===== src/rtl/led_chaser.sv =====
// led_chaser: parametrised LED pattern generator.
// A pattern register advances once per step period (base period divided by a
// runtime speed select) in one of four motions: rotate left, rotate right,
// bounce, or fill/drain bar. The LED outputs show the pattern, registered and
// gated by a free-running PWM brightness comparator.
//
// Handshake note: there is no valid/ready interface here. load is a
// single-cycle strobe that is always accepted, and step_pulse is an
// unconditional one-cycle marker that qualifies the new value on pattern.
`timescale 1ns/1ps
module led_chaser #(
  parameter int N_LED       = 16,
  parameter int STEP_CYCLES = 5000000,
  parameter int PWM_BITS    = 8
) (
  input  logic                clk,
  input  logic                rst,
  input  logic                en,
  input  logic [1:0]          mode,
  input  logic [1:0]          speed,
  input  logic                load,
  input  logic [N_LED-1:0]    load_pattern,
  input  logic [PWM_BITS-1:0] brightness,
  output logic [N_LED-1:0]    led,
  output logic [N_LED-1:0]    pattern,
  output logic                step_pulse
);

  localparam int CNT_W = $clog2(STEP_CYCLES + 1);
  localparam logic [CNT_W-1:0] STEP_C = CNT_W'(STEP_CYCLES);
  localparam logic [CNT_W-1:0] CNT_ONE = CNT_W'(1);

  typedef enum logic [1:0] {
    MODE_ROL    = 2'b00,
    MODE_ROR    = 2'b01,
    MODE_BOUNCE = 2'b10,
    MODE_FILL   = 2'b11
  } mode_t;

  // Bounce direction flag; persists across mode changes.
  typedef enum logic {
    DIR_LEFT  = 1'b0,
    DIR_RIGHT = 1'b1
  } dir_t;

  mode_t                mode_sel;
  dir_t                 dir_q, dir_d;
  logic                 fill_q, fill_d;
  logic [CNT_W-1:0]     step_cnt;
  logic [CNT_W-1:0]     period_raw;
  logic [CNT_W-1:0]     period_m1;
  logic                 step_hit;
  logic [N_LED-1:0]     pattern_d;
  logic [N_LED-1:0]     rol_val;
  logic [N_LED-1:0]     ror_val;
  logic [PWM_BITS-1:0]  pwm_cnt;
  logic                 pwm_on;

  // Step period selection; a shift that underflows to zero means "every cycle".
  always_comb begin
    mode_sel   = mode_t'(mode);
    period_raw = STEP_C >> speed;
    period_m1  = (period_raw == '0) ? '0 : (period_raw - CNT_ONE);
    // >= rather than == so that shortening the period mid-count steps at once.
    step_hit   = en && (step_cnt >= period_m1);
  end

  // Step counter: counts 0..P-1 while enabled, cleared by load.
  always_ff @(posedge clk or posedge rst) begin
    if (rst) begin
      step_cnt <= '0;
    end else if (load) begin
      step_cnt <= '0;
    end else if (en) begin
      if (step_hit) step_cnt <= '0;
      else          step_cnt <= step_cnt + CNT_ONE;
    end
  end

  // Next pattern and direction/fill flags for the mode sampled this cycle.
  always_comb begin
    rol_val   = {pattern[N_LED-2:0], pattern[N_LED-1]};
    ror_val   = {pattern[0], pattern[N_LED-1:1]};
    pattern_d = pattern;
    dir_d     = dir_q;
    fill_d    = fill_q;
    case (mode_sel)
      MODE_ROL: pattern_d = rol_val;
      MODE_ROR: pattern_d = ror_val;
      MODE_BOUNCE: begin
        if (dir_q == DIR_LEFT) begin
          if (pattern[N_LED-1]) begin
            dir_d     = DIR_RIGHT;
            pattern_d = ror_val;
          end else begin
            pattern_d = rol_val;
          end
        end else begin
          if (pattern[0]) begin
            dir_d     = DIR_LEFT;
            pattern_d = rol_val;
          end else begin
            pattern_d = ror_val;
          end
        end
      end
      MODE_FILL: begin
        if (fill_q) begin
          if (&pattern) begin
            fill_d    = 1'b0;
            pattern_d = {pattern[N_LED-2:0], 1'b0};
          end else begin
            pattern_d = {pattern[N_LED-2:0], 1'b1};
          end
        end else begin
          if (pattern == '0) begin
            fill_d    = 1'b1;
            pattern_d = {pattern[N_LED-2:0], 1'b1};
          end else begin
            pattern_d = {pattern[N_LED-2:0], 1'b0};
          end
        end
      end
      default: pattern_d = pattern;
    endcase
  end

  // Pattern register, flags and step marker; load wins over a coincident step.
  always_ff @(posedge clk or posedge rst) begin
    if (rst) begin
      pattern    <= {{(N_LED-1){1'b0}}, 1'b1};
      dir_q      <= DIR_LEFT;
      fill_q     <= 1'b1;
      step_pulse <= 1'b0;
    end else if (load) begin
      pattern    <= load_pattern;
      dir_q      <= DIR_LEFT;
      fill_q     <= 1'b1;
      step_pulse <= 1'b0;
    end else begin
      step_pulse <= step_hit;
      if (step_hit) begin
        pattern <= pattern_d;
        dir_q   <= dir_d;
        fill_q  <= fill_d;
      end
    end
  end

  // Free-running PWM counter, independent of en and load.
  always_ff @(posedge clk or posedge rst) begin
    if (rst) pwm_cnt <= '0;
    else     pwm_cnt <= pwm_cnt + PWM_BITS'(1);
  end

  // Full-scale brightness is always on so the LEDs never blink at maximum.
  always_comb begin
    pwm_on = (&brightness) || (pwm_cnt < brightness);
  end

  // Registered, PWM-gated LED outputs.
  always_ff @(posedge clk or posedge rst) begin
    if (rst) led <= '0;
    else     led <= pwm_on ? pattern : '0;
  end

endmodule


===== config.mk =====
export PLATFORM = asap7
export DESIGN_NAME = led_chaser
export DESIGN_NICKNAME = d
export VERILOG_FILES = /design/src/rtl/led_chaser.sv
export SDC_FILE = /design/constraint.sdc
export NUM_CORES = 1
export LEC_CHECK = 0
export ABC_AREA = 1
export BUFFER_PORTS_ARGS = -buffer_cell BUFx4_ASAP7_75t_R
export CORE_MARGIN = 0.75
export CORE_UTILIZATION = 35
export CORNER = TC
export DETAILED_ROUTE_END_ITERATION = 12
export GPL_TIMING_DRIVEN = 0
export SYNTH_ARGS = -nofsm -noshare
export SYNTH_HDL_FRONTEND = slang
export SYNTH_SLANG_ARGS = --single-unit

===== constraint.sdc =====
# times in ps, capacitances in fF
create_clock -name clk -period 434 [get_ports clk]
set_clock_uncertainty 10 [all_clocks]
set_input_delay 65.1 -clock clk [delete_from_list [all_inputs] [get_ports clk]]
set_output_delay 65.1 -clock clk [all_outputs]
set_load 1 [all_outputs]

== After elaboration in Yosys (flattened, before gate mapping) ==
Cells that the tools add are included.
Word-level totals
  register bits: 66
  bits of input ports: 32
  output and inout port bits: 33
  logic and storage cells: 56
Operators by class
  $add $sub $neg: 3
  $lt $le $gt $ge: 2
  eq/ne operators: 3
  shift-type cells: 1
  multiplexer cells: 27
  reduce and logical (&&, ||, !) cells: 13
Operators with widths (number)
  2-to-1 mux 16 bit: 6
  2-to-1 mux 23 bit: 4
  case mux 16 bit (4 select lines): 1
  adder 23 x 1 -> 23 bit (second input constant): 1
  greater-or-equal comparator 23 bit: 1
  logical NOT 23 bit: 1
  right shift 23 x 2 -> 23 bit (first input constant): 1
  subtractor 23 x 1 -> 23 bit (second input constant): 1
  logical NOT 16 bit: 1
  2-to-1 mux 1 bit: 16
  AND reduction 16 bit: 1
  adder 8 x 1 -> 8 bit (second input constant): 1
  < comparator 8 bit: 1
  AND reduction 8 bit: 1
  nonzero test 2 bit: 4
  equality test 2 bit (second input constant): 2
  AND reduction 2 bit: 2
  equality test 2 x 1 -> 1 bit (second input constant): 1
  logical NOT 2 bit: 1
  logical AND 1 bit: 1
  logical OR 1 bit: 1

== Longest topological paths before layout ==
Gate-level depths: netlist of the first run.
  depth after elaboration: 8
  mapped depth: 15
  gate-level depth less buffers: 13

== Worst setup path before layout of the first run ==
Ideal clock, no wire load.
  path type: input to register
  from: in speed[1]
  to: reg step_cnt[22]
  library setup time: 25.3 ps
  arrival: 335.0 ps
  data required time: 398.7 ps
  path slack: 63.7 ps
  stages: 12
  buffers on the path: 2
  cells stage by stage: BUFx6f -> INVx4 -> NAND2x2 -> XOR2x2 -> NAND2x1 -> NOR2x2 -> NAND2x2 -> NOR3x1 -> OAI21x1 -> NAND2x2 -> BUFx4f -> AOI21x1
On the way
  longest elaborated chain between the ends: 8
  elaborated cells on any way between the ends: 9
  classes of those cells: 1 x add/sub; 1 x order compare; 1 x shift; 4 x mux; 2 x reduce/logical
RTL lines
  from (decl): RTL line 20  | input logic [1:0] speed,
  right shift 23 x 2 -> 23 bit (*): RTL line 62  | period_raw = STEP_C >> speed;
  subtractor 23 x 1 -> 23 bit / logical NOT 23 bit (equally long branches): RTL line 63  | period_m1 = (period_raw == '0) ? '0 : (period_raw - CNT_ONE);
  2-to-1 mux 23 bit (*): RTL line 63
  greater-or-equal comparator 23 bit (*): RTL line 65  | step_hit = en && (step_cnt >= period_m1);
  logical AND 1 bit (*): RTL line 65
  2-to-1 mux 23 bit (*): RTL line 75  | if (step_hit) step_cnt <= '0;
  2-to-1 mux 23 bit (*): RTL line 74  | end else if (en) begin
  2-to-1 mux 23 bit (*): RTL line 72  | end else if (load) begin
  to (signal assigned): RTL line 76  | else step_cnt <= step_cnt + CNT_ONE;
  to (decl): RTL line 49  | logic [CNT_W-1:0] step_cnt;
Mark *: on every way between the ends. The rest lies on a longest branch, timed or not. The select of a mux whose other input is x is not followed.
A chain may end at the register's enable or synchronous reset.

== Final worst setup path of the first run ==
  from: reg step_cnt[8]
  to: reg step_cnt[22]
On the way
  longest elaborated chain between the ends: 5
  elaborated cells on any way between the ends: 6
  classes of those cells: 1 x add/sub; 1 x order compare; 3 x mux; 1 x reduce/logical
RTL lines (RTL line)
  greater-or-equal comparator 23 bit: 65
  logical AND 1 bit: 65
  2-to-1 mux 23 bit (*): 75
  2-to-1 mux 23 bit (*): 74
  2-to-1 mux 23 bit (*): 72
Marks and branches as above.

==> reports/results.ini, run 1 <==
[logic_synthesis]
synth-async-reset-ratio = 1.00
ys_warn_count = 1
syn-cell-area_um2 = 69.8
dominantRegCellSynth = DFFASRHQNx1_ASAP7_75t_R
syn-mean-instance-area_um2 = 0.128
synth_cell_type_count = 39
yosysSeqAreaShare = 0.358
ys_ff_latch = 66
netlist_instances = 546

[critical_path]
r2r_setup_slack_ps = 48
r2r_start = step_cnt[8]
criticalPathCategory = flop to flop
cp_slowest_stage_delay_ps = 75
wp_data_arrival_ps = 420
crit_path_end_kind = flop
worst_path_most_repeated_cell = NAND2x1_ASAP7_75t_R
crit_path_max_fanout = 10
worst_reg_to_reg_cells = 12
cp_data_required_time_ps = 469
crit_path_cell_trace = INVx1, NAND2x1, NAND2x1, NOR2x1, OAI21x1, INVx1, NAND2x1, NOR3x1, OAI21x1, NAND2x2, BUFx4f, AOI21x1
slowest_stage = DFFASRHQNx1_ASAP7_75t_R
setup.worst_path.start = step_cnt[8]
endpoint = step_cnt[22]
rr_endpoint = step_cnt[22]
timing.critical_path.from_type = flop

[global_routing]
gr-usage-all-layers = 0.0736
global_route_wire_length_before_repair_um = 2300
grt_start_max_net_pins = 29
globalRouteOverflowTotal = 0
number_of_global_route_vias_before_repair = 4917

[sta]
rsz0062_at_grt = false
max_slew.worst_pin.slew_ps = 109
setup_viol = 0
timing.final.max_slew_violations = 0
max_freq_ghz = 2.59
fin_tns_setup_ps = 0
period_share = 0.889
worst_setup_slack_final_ps = 48.2
min_period_ps = 386
final-hold-violation-count = 0
timing.slew.headroom = 0.659

[routing]
vias = 4951
route.detailed.wl_per_inst_um = 1.75
ant_nets = 0
m3RoutedLength_um = 714
top_layer = M5
drt_pass1_iterations = 4
drtIter0Drc = 67
m2Wirelength_um = 543
via_cell_ratio = 6.23
drt-total-wl_um = 1390
routed-wl-m4_um = 86
route.detailed.drc = 0

[final_layout]
layout_cell_share_with_drive_strength_beyond_1 = 0.259
layout_commonest_cell = NAND2x1_ASAP7_75t_R
final_cell_mix = 100 x NAND2x1_ASAP7_75t_R, 82 x INVx1_ASAP7_75t_R, 71 x BUFx4_ASAP7_75t_R, 66 x DFFASRHQNx1_ASAP7_75t_R, 66 x TIEHIx1_ASAP7_75t_R
layout.cells.non_filler = 795
final_net_count = 718
area_delta_synth_final_pct = 21.2
antennaDiodeCount = 0

[clock_tree]
clock_latency_ps = 63
cts_resized = 0
clock-root-buffer = BUFx4_ASAP7_75t_R
max-clock-path-buffers = 2
cts_tree = built
clock_sink_count = 66
cts.clk_slew.worst_paths_ps = 23
postCtsSetupBuffers = 0
cts-hold-fix-buffers = 0
cts-buffers-inserted = 9
cts.htree.levels = 3

[worst_hold_path]
holdCritPathClass = input port to async pin

[place]
dp.final_hpwl_um = 1110
io_buffers = 62
place.gp.congestion = 0.564
dp.cells = 779
post_place_worst_slack_ps = 8.14

[status]
outcome = finished, final reports clean

[flow_run]
max_cap_viol_count = 0

[power_and_ir_drop]
total_power_w = 0.000433
p_leak_nw = 61.5
irDropWorstVdd_v = 0.00128
power_density_normalized_to_cell_area_nw_per_um2 = 5120

[floorplanning]
rows = 52
die-area_um2 = 244
num_io_pins = 65
die_y_um = 15.6
core-area_um2 = 198
die_width_um = 15.6
initial_core_util = 0.353

==> registers in the layout, summed over array words and instances (netlist names) <==
| signal | flops |
|---|---|
| led | 16 |
| pwm_cnt | 8 |
| fill_q | 1 |
| pattern | 16 |
| dir_q | 1 |
| step_pulse | 1 |
| step_cnt | 23 |
==> kinds of logic after synthesis <==
group                    share of synthesized area
other                                     0.000627
XOR/XNOR                                    0.0531
AO/OA/AOI/OAI                                0.193
AND/OR/NAND/NOR                              0.306
buffers and inverters                       0.0827
flip-flops                                   0.358
adder cells (fa/ha/maj)                    0.00564
==> power by group <==
part           switching (W)  internal (W)  total [W]
sequential         0.0000119      0.000139   0.000151
clock              0.0000665     0.0000850   0.000151
combinational      0.0000678     0.0000627   0.000130
total               0.000146      0.000287   0.000433
==> critical path: cells and delay by family (launching register included) <==
| family | cells | cell delay [ps] |
|---|---|---|
| simple gates | 6 | 120 |
| compound gates | 3 | 70 |
| buf+inv | 3 | 85 |
| flops | 1 | 75 |
==> synthesized netlist by cell type (3+ instances only) <==
cell type / n / area share
NAND2x1_ASAP7_75t_R: 100 / 0.13
INVx1_ASAP7_75t_R: 83 / 0.052
DFFASRHQNx1_ASAP7_75t_R: 66 / 0.36
NOR2x1_ASAP7_75t_R: 48 / 0.060
AOI21x1_ASAP7_75t_R: 38 / 0.064
AO21x1_ASAP7_75t_R: 30 / 0.038
OAI21x1_ASAP7_75t_R: 27 / 0.045
AND2x2_ASAP7_75t_R: 23 / 0.029
AND3x1_ASAP7_75t_R: 20 / 0.025
XOR2x2_ASAP7_75t_R: 20 / 0.046
OA21x2_ASAP7_75t_R: 15 / 0.022
BUFx2_ASAP7_75t_R: 9 / 0.0094
OR3x1_ASAP7_75t_R: 6 / 0.0075
AND4x1_ASAP7_75t_R: 5 / 0.0073
AO32x1_ASAP7_75t_R: 5 / 0.0084
NOR3x1_ASAP7_75t_R: 5 / 0.011
OR4x1_ASAP7_75t_R: 5 / 0.0073
AND3x4_ASAP7_75t_R: 4 / 0.012
BUFx6f_ASAP7_75t_R: 3 / 0.0063
MAJx2_ASAP7_75t_R: 3 / 0.0056
NAND2x2_ASAP7_75t_R: 3 / 0.0063
NOR2x2_ASAP7_75t_R: 3 / 0.0063
==> cell type report <==
| cell class | instances | area [um^2] |
|---|---|---|
| Timing Repair Buffer | 64 | 6.88 |
| Inverter | 86 | 3.88 |
| Fill cell | 1030 | 113 |
| Clock inverter | 2 | 0.146 |
| Tap cell | 104 | 3.03 |
| Clock buffer | 14 | 1.91 |
| Buffer | 17 | 1.91 |
| Sequential cell | 66 | 25.0 |
| Multi-Input combinational cell | 376 | 39.0 |
| Tie cell | 66 | 2.89 |
==> worst min path at each step <==
stage | end | slack (ps) | start
after floorplan | pwm_cnt[0] | 43 | pwm_cnt[0]
after global placement | pwm_cnt[0] | 45 | pwm_cnt[0]
after detailed placement | pwm_cnt[0] | 45 | pwm_cnt[0]
after CTS | step_pulse | 17 | rst
after global routing | step_pulse | 16 | rst
final | step_pulse | 16 | rst
==> metal layers <==
| layer | vias to the layer above | global-route usage |
|---|---|---|
| M1 | 1955 | - |
| M2 | 2747 | 0.156 |
| M3 | 202 | 0.158 |
| M4 | 47 | 0.0186 |
| M5 | 0 | 0.0239 |
| M6 | 0 | 0 |
| M7 | - | 0 |
==> per-stage QoR <==
step | utilization | cell area, um^2 | hold slack (ps)
2_1_floorplan | - | 72.6 | 43.1
3_3_place_gp | 0.414 | 82.0 | 45.2
3_5_place_dp | 0.417 | 82.6 | 45.0
4_1_cts | 0.428 | 84.6 | 16.9
5_1_grt | 0.428 | 84.6 | 15.8
6_report | 0.428 | 84.6 | 16.5
(Power assumes the default switching activity.)
==> run 2: changes to the inputs <==
--- a/config.mk
+++ b/config.mk
@@ -8,10 +8,11 @@
 export ABC_AREA = 1
 export BUFFER_PORTS_ARGS = -buffer_cell BUFx4_ASAP7_75t_R
 export CORE_MARGIN = 0.75
-export CORE_UTILIZATION = 35
+export CORE_UTILIZATION = 55
 export CORNER = TC
 export DETAILED_ROUTE_END_ITERATION = 12
 export GPL_TIMING_DRIVEN = 0
+export PLACE_DENSITY = 0.78
 export SYNTH_ARGS = -nofsm -noshare
 export SYNTH_HDL_FRONTEND = slang
 export SYNTH_SLANG_ARGS = --single-unit
==> reports/results.ini, run 2 (synthesized netlist as in run 1, its figures left out) <==
[routing]
m3RoutedLength_um = 704
routed-wl-m4_um = 100
drt-total-wl_um = 1300
top_layer = M5
drt_pass1_iterations = 3
via_cell_ratio = 6.37
ant_nets = 0
route.detailed.drc = 0
m2Wirelength_um = 464
route.detailed.wl_per_inst_um = 1.68
drtIter0Drc = 111
vias = 4925

[floorplanning]
die_width_um = 12.8
rows = 41
initial_core_util = 0.561
num_io_pins = 65
die-area_um2 = 163
core-area_um2 = 124
die_y_um = 12.8

[clock_tree]
clock_sink_count = 66
cts_tree = built
cts.htree.levels = 3
max-clock-path-buffers = 2
clock_latency_ps = 63
cts-hold-fix-buffers = 0
cts-buffers-inserted = 9
cts_resized = 0
postCtsSetupBuffers = 0
clock-root-buffer = BUFx4_ASAP7_75t_R
cts.clk_slew.worst_paths_ps = 25

[critical_path]
worst_reg_to_reg_cells = 12
worst_path_most_repeated_cell = NAND2x1_ASAP7_75t_R
cp_slowest_stage_delay_ps = 74
crit_path_cell_trace = INVx1, NAND2x1, NAND2x1, NOR2x1, OAI21x1, INVx1, NAND2x1, NOR3x1, OAI21x1, NAND2x2, BUFx4f, NOR3x1
crit_path_max_fanout = 10
timing.critical_path.from_type = flop
slowest_stage = DFFASRHQNx1_ASAP7_75t_R
r2r_start = step_cnt[8]
criticalPathCategory = flop to flop
critPathTopFamily = simple AND/OR/NAND/NOR gates
rr_endpoint = step_cnt[20]
setup.worst_path.start = step_cnt[8]
crit_path_end_kind = flop
cp_data_required_time_ps = 469
wp_data_arrival_ps = 420
critical_path_buf_inv_count = 3
r2r_setup_slack_ps = 49

[sta]
final-hold-violation-count = 0
fin_tns_setup_ps = 0
rsz0062_at_grt = false
max_slew.worst_pin.slew_ps = 99.8
min_period_ps = 385
period_share = 0.887
timing.slew.headroom = 0.688
timing.final.max_slew_violations = 0
max_freq_ghz = 2.60
setup_viol = 0
worst_setup_slack_final_ps = 49.1

[final_layout]
antennaDiodeCount = 0
layout_commonest_cell = NAND2x1_ASAP7_75t_R
top_register = step_cnt
final_net_count = 718
final_cell_mix = 100 x NAND2x1_ASAP7_75t_R, 82 x INVx1_ASAP7_75t_R, 71 x BUFx4_ASAP7_75t_R, 66 x DFFASRHQNx1_ASAP7_75t_R, 66 x TIEHIx1_ASAP7_75t_R
biggest_registers_after_layout = step_cnt x23, led x16, pattern x16
largest_register_ffs = 23
layout_cell_share_with_drive_strength_beyond_1 = 0.259
area_delta_synth_final_pct = 19.7

[power_and_ir_drop]
irDropWorstVdd_v = 0.00247
power_frac_comb = 0.323
switching_share = 0.371
p_int_w = 0.000255
sequentialPowerShare = 0.372
power_density_normalized_to_cell_area_nw_per_um2 = 4840
clockPowerShare = 0.305
p_leak_nw = 60.8
total_power_w = 0.000405
power.switching_w = 0.000150

[place]
place.gp.congestion = 0.517
dp.final_hpwl_um = 1040
post_place_worst_slack_ps = 9.46
io_buffers = 62

[global_routing]
globalRouteOverflowTotal = 0
number_of_global_route_vias_before_repair = 4871
global_route_wire_length_before_repair_um = 2200
gr-usage-all-layers = 0.104
grt_start_max_net_pins = 30

[status]
outcome = finished, final reports clean

[worst_hold_path]
holdCritPathClass = input port to async pin

[flow_run]
max_cap_viol_count = 0

==> run 2: cell count changes in the layout (fill, tap and decap cells not counted) <==
cell	previous run	this run
BUFx10_ASAP7_75t_R	4	1
BUFx12_ASAP7_75t_R	1	0
BUFx12f_ASAP7_75t_R	2	3
BUFx8_ASAP7_75t_R	1	0
INVx3_ASAP7_75t_R	2	4
INVx4_ASAP7_75t_R	2	3
INVx5_ASAP7_75t_R	0	1
==> run 2: worst max path at each step <==
| stage | end | slack (ps) | cells past startpoint |
|---|---|---|---|
| finish | step_cnt[20] | 49 | 12 |
| CTS | step_cnt[20] | 50 | 12 |
| floorplan | step_cnt[22] | 64 | 12 |
| detailed placement | step_cnt[20] | 9 | 12 |
| global route | step_cnt[22] | 31 | 12 |
| global placement | fill_q | 13 | 2 |
==> run 2: cell type report <==
class	instances	area (um^2)
Buffer	17	1.91
Clock buffer	10	1.12
Clock inverter	6	0.481
Fill cell	725	40.8
Inverter	86	3.88
Multi-Input combinational cell	376	39.0
Sequential cell	66	25.0
Tap cell	82	2.39
Tie cell	66	2.89
Timing Repair Buffer	64	6.91
==> run 2: power by group through the flow <==
stage / clock network, W / logic (W) / registers (W)
after floorplan: 0 / 0.0000893 / 0.000153
after global placement: 0 / 0.000128 / 0.000155
after detailed placement: 0 / 0.000131 / 0.000155
after CTS: 0.000125 / 0.000131 / 0.000151
after global routing: 0.000131 / 0.000137 / 0.000152
final: 0.000123 / 0.000131 / 0.000151
==> run 2: per-stage QoR <==
step	hold slack [ps]	instance area (um^2)	cells	util
after global placement	45.1	81.4	755	0.654
final	17.1	83.6	773	0.672
after global routing	15.3	83.6	773	0.672
after floorplan	43.1	72.6	611	-
after CTS	16.0	83.6	773	0.672
after detailed placement	44.8	82.0	757	0.659
==> run 2: worst register-to-register path: stages, from the launching register on <==
cell	delay, ps
DFFASRHQNx1_ASAP7_75t_R	74
INVx1_ASAP7_75t_R	34
NAND2x1_ASAP7_75t_R	19
NAND2x1_ASAP7_75t_R	21
NOR2x1_ASAP7_75t_R	16
OAI21x1_ASAP7_75t_R	20
INVx1_ASAP7_75t_R	14
NAND2x1_ASAP7_75t_R	17
NOR3x1_ASAP7_75t_R	15
OAI21x1_ASAP7_75t_R	33
NAND2x2_ASAP7_75t_R	34
BUFx4f_ASAP7_75t_R	39
NOR3x1_ASAP7_75t_R	21
==> run 2: layer usage <==
| metal | global-route usage | vias up |
|---|---|---|
| M7 | 0 | - |
| M6 | 0 | 0 |
| M5 | 0.0260 | 0 |
| M4 | 0.0271 | 47 |
| M3 | 0.228 | 226 |
| M2 | 0.223 | 2698 |
| M1 | - | 1954 |
==> run 3: changes to the inputs <==
--- a/config.mk
+++ b/config.mk
@@ -8,11 +8,11 @@
 export ABC_AREA = 1
 export BUFFER_PORTS_ARGS = -buffer_cell BUFx4_ASAP7_75t_R
 export CORE_MARGIN = 0.75
-export CORE_UTILIZATION = 55
+export CORE_UTILIZATION = 45
 export CORNER = TC
 export DETAILED_ROUTE_END_ITERATION = 12
 export GPL_TIMING_DRIVEN = 0
-export PLACE_DENSITY = 0.78
+export PLACE_DENSITY = 0.66
 export SYNTH_ARGS = -nofsm -noshare
 export SYNTH_HDL_FRONTEND = slang
 export SYNTH_SLANG_ARGS = --single-unit
==> reports/results.ini, run 3 (synthesized netlist as in run 1, its figures left out) <==
[status]
outcome = finished, final reports clean

[final_layout]
area_delta_synth_final_pct = 20.3
final_cell_mix = 100 x NAND2x1_ASAP7_75t_R, 82 x INVx1_ASAP7_75t_R, 71 x BUFx4_ASAP7_75t_R, 66 x DFFASRHQNx1_ASAP7_75t_R, 66 x TIEHIx1_ASAP7_75t_R
biggest_registers_after_layout = step_cnt x23, led x16, pattern x16
nFillCells = 845
antennaDiodeCount = 0
largest_register_ffs = 23
layout_cell_share_with_drive_strength_beyond_1 = 0.259
top_register = step_cnt
multi_input_gate_area_in_the_final_layout_um2 = 39.0
register_area_um2 = 25.0
layout_commonest_cell = NAND2x1_ASAP7_75t_R
final_net_count = 718

[global_routing]
groute.layer.m4.usage = 0.0207
number_of_global_route_vias_before_repair = 4838
global_route.usage.m3 = 0.192
grt_start_max_net_pins = 26
gr-usage-all-layers = 0.0920
gr-max-usage-layer = M2
grt_m2_use = 0.197
globalRouteOverflowTotal = 0
global_route_wire_length_before_repair_um = 2260

[routing]
via_cell_ratio = 6.30
vias = 4922
route.detailed.wl_per_inst_um = 1.75
route.detailed.drc = 0
drtIter0Drc = 112
drt-total-wl_um = 1370
ant_nets = 0
drt_pass1_iterations = 3

[power_and_ir_drop]
sequentialPowerShare = 0.364
p_leak_nw = 61.1
power_density_normalized_to_cell_area_nw_per_um2 = 4940
irDropWorstVdd_v = 0.00185
switching_share = 0.364
power.switching_w = 0.000151
p_int_w = 0.000264
clockPowerShare = 0.320
power_frac_comb = 0.315

[place]
io_buffers = 62
place.gp.congestion = 0.552
dp.final_hpwl_um = 1080

[critical_path]
slowest_stage = DFFASRHQNx1_ASAP7_75t_R
criticalPathCategory = flop to flop
worst_path_most_repeated_cell = NAND2x1_ASAP7_75t_R
timing.critical_path.from_type = flop
r2r_setup_slack_ps = 50
cp_data_required_time_ps = 470
wp_data_arrival_ps = 420
crit_path_cell_trace = INVx1, NAND2x1, NAND2x1, NAND2x1, NOR2x1, NOR2x1, INVx1, AOI21x1, OAI21x1, OAI21x1, NAND2x2, BUFx6f, NAND2x1, NAND2x1
worst_reg_to_reg_cells = 14
crit_path_end_kind = flop
crit_path_max_fanout = 10
cp_slowest_stage_delay_ps = 73

[clock_tree]
cts.clk_slew.worst_paths_ps = 23
cts_resized = 0
clock-root-buffer = BUFx4_ASAP7_75t_R
cts.htree.levels = 3
clock_sink_count = 66
clock_latency_ps = 64
cts_tree = built
cts-buffers-inserted = 9
postCtsSetupBuffers = 0
max-clock-path-buffers = 2
cts-hold-fix-buffers = 0

[sta]
max_freq_ghz = 2.61
period_share = 0.884
final-hold-violation-count = 0
min_period_ps = 384
max_slew.worst_pin.slew_ps = 103
finalHoldWorstSlack_ps = 14.2
timing.slew.headroom = 0.679
rsz0062_at_grt = false
setup_viol = 0
timing.final.max_slew_violations = 0
fin_tns_setup_ps = 0

[floorplanning]
die_y_um = 14.0
initial_core_util = 0.463
rows = 45
num_io_pins = 65
die_width_um = 14.0
die-area_um2 = 195
core-area_um2 = 151

[flow_run]
max_cap_viol_count = 0

[worst_hold_path]
holdCritPathClass = input port to async pin

-- run 3: cell count changes in the layout (fill, tap and decap cells not counted) --
cell	before	now
BUFx10_ASAP7_75t_R	1	2
INVx3_ASAP7_75t_R	4	2
BUFx16f_ASAP7_75t_R	1	2
INVx4_ASAP7_75t_R	3	4
BUFx12f_ASAP7_75t_R	3	2
-- run 3: power by group through the flow --
stage          Clock, W  Combinational, W  Sequential (W)
6_report       0.000133          0.000131        0.000151
5_1_grt        0.000143          0.000138        0.000152
4_1_cts        0.000136          0.000132        0.000151
3_5_place_dp          0          0.000131        0.000155
3_3_place_gp          0          0.000129        0.000155
2_1_floorplan         0         0.0000893        0.000153
-- run 3: metal layers --
layer | wire length (um) | part of all wire
M7 | 0 | 0
M6 | 0 | 0
M5 | 52 | 0.038
M4 | 85 | 0.062
M3 | 710 | 0.52
M2 | 522 | 0.38
-- run 3: area by class of cell --
type,instances,area share
Timing Repair Buffer,64,0.0830
Tie cell,66,0.0344
Tap cell,90,0.0312
Inverter,86,0.0462
Buffer,17,0.0227
Clock inverter,5,0.00503
Sequential cell,66,0.298
Multi-Input combinational cell,376,0.464
Clock buffer,11,0.0158
-- run 3: worst paths after layout --
kind,startpoint,end
worst max-delay path,step_cnt[8],pattern[1]
worst min-delay path,rst,pwm_cnt[2]
worst max register to register,step_cnt[8],pattern[1]
worst min register to register,pwm_cnt[0],pwm_cnt[0]
max in group asynchronous,rst,step_cnt[16]
min in group clk,en,step_pulse
-- run 3: worst max-delay path, delay by kind of cell, from the launching register on --
family,cells,cell delay [ps]
compound gates,3,52
buf+inv,3,79
flops,1,73
simple gates,8,145
-- run 3: metrics by stage --
step                      instance area (um^2)  instances   util  setup slack (ps)  total power, W
after floorplan                           72.6        611      -              63.7        0.000242
after global placement                    81.6        763  0.541              6.94        0.000283
after detailed placement                  82.2        765  0.545              7.32        0.000286
after CTS                                 84.0        781  0.557              51.4        0.000418
after global routing                      84.0        781  0.557              34.5        0.000433
final                                     84.0        781  0.557              50.3        0.000415
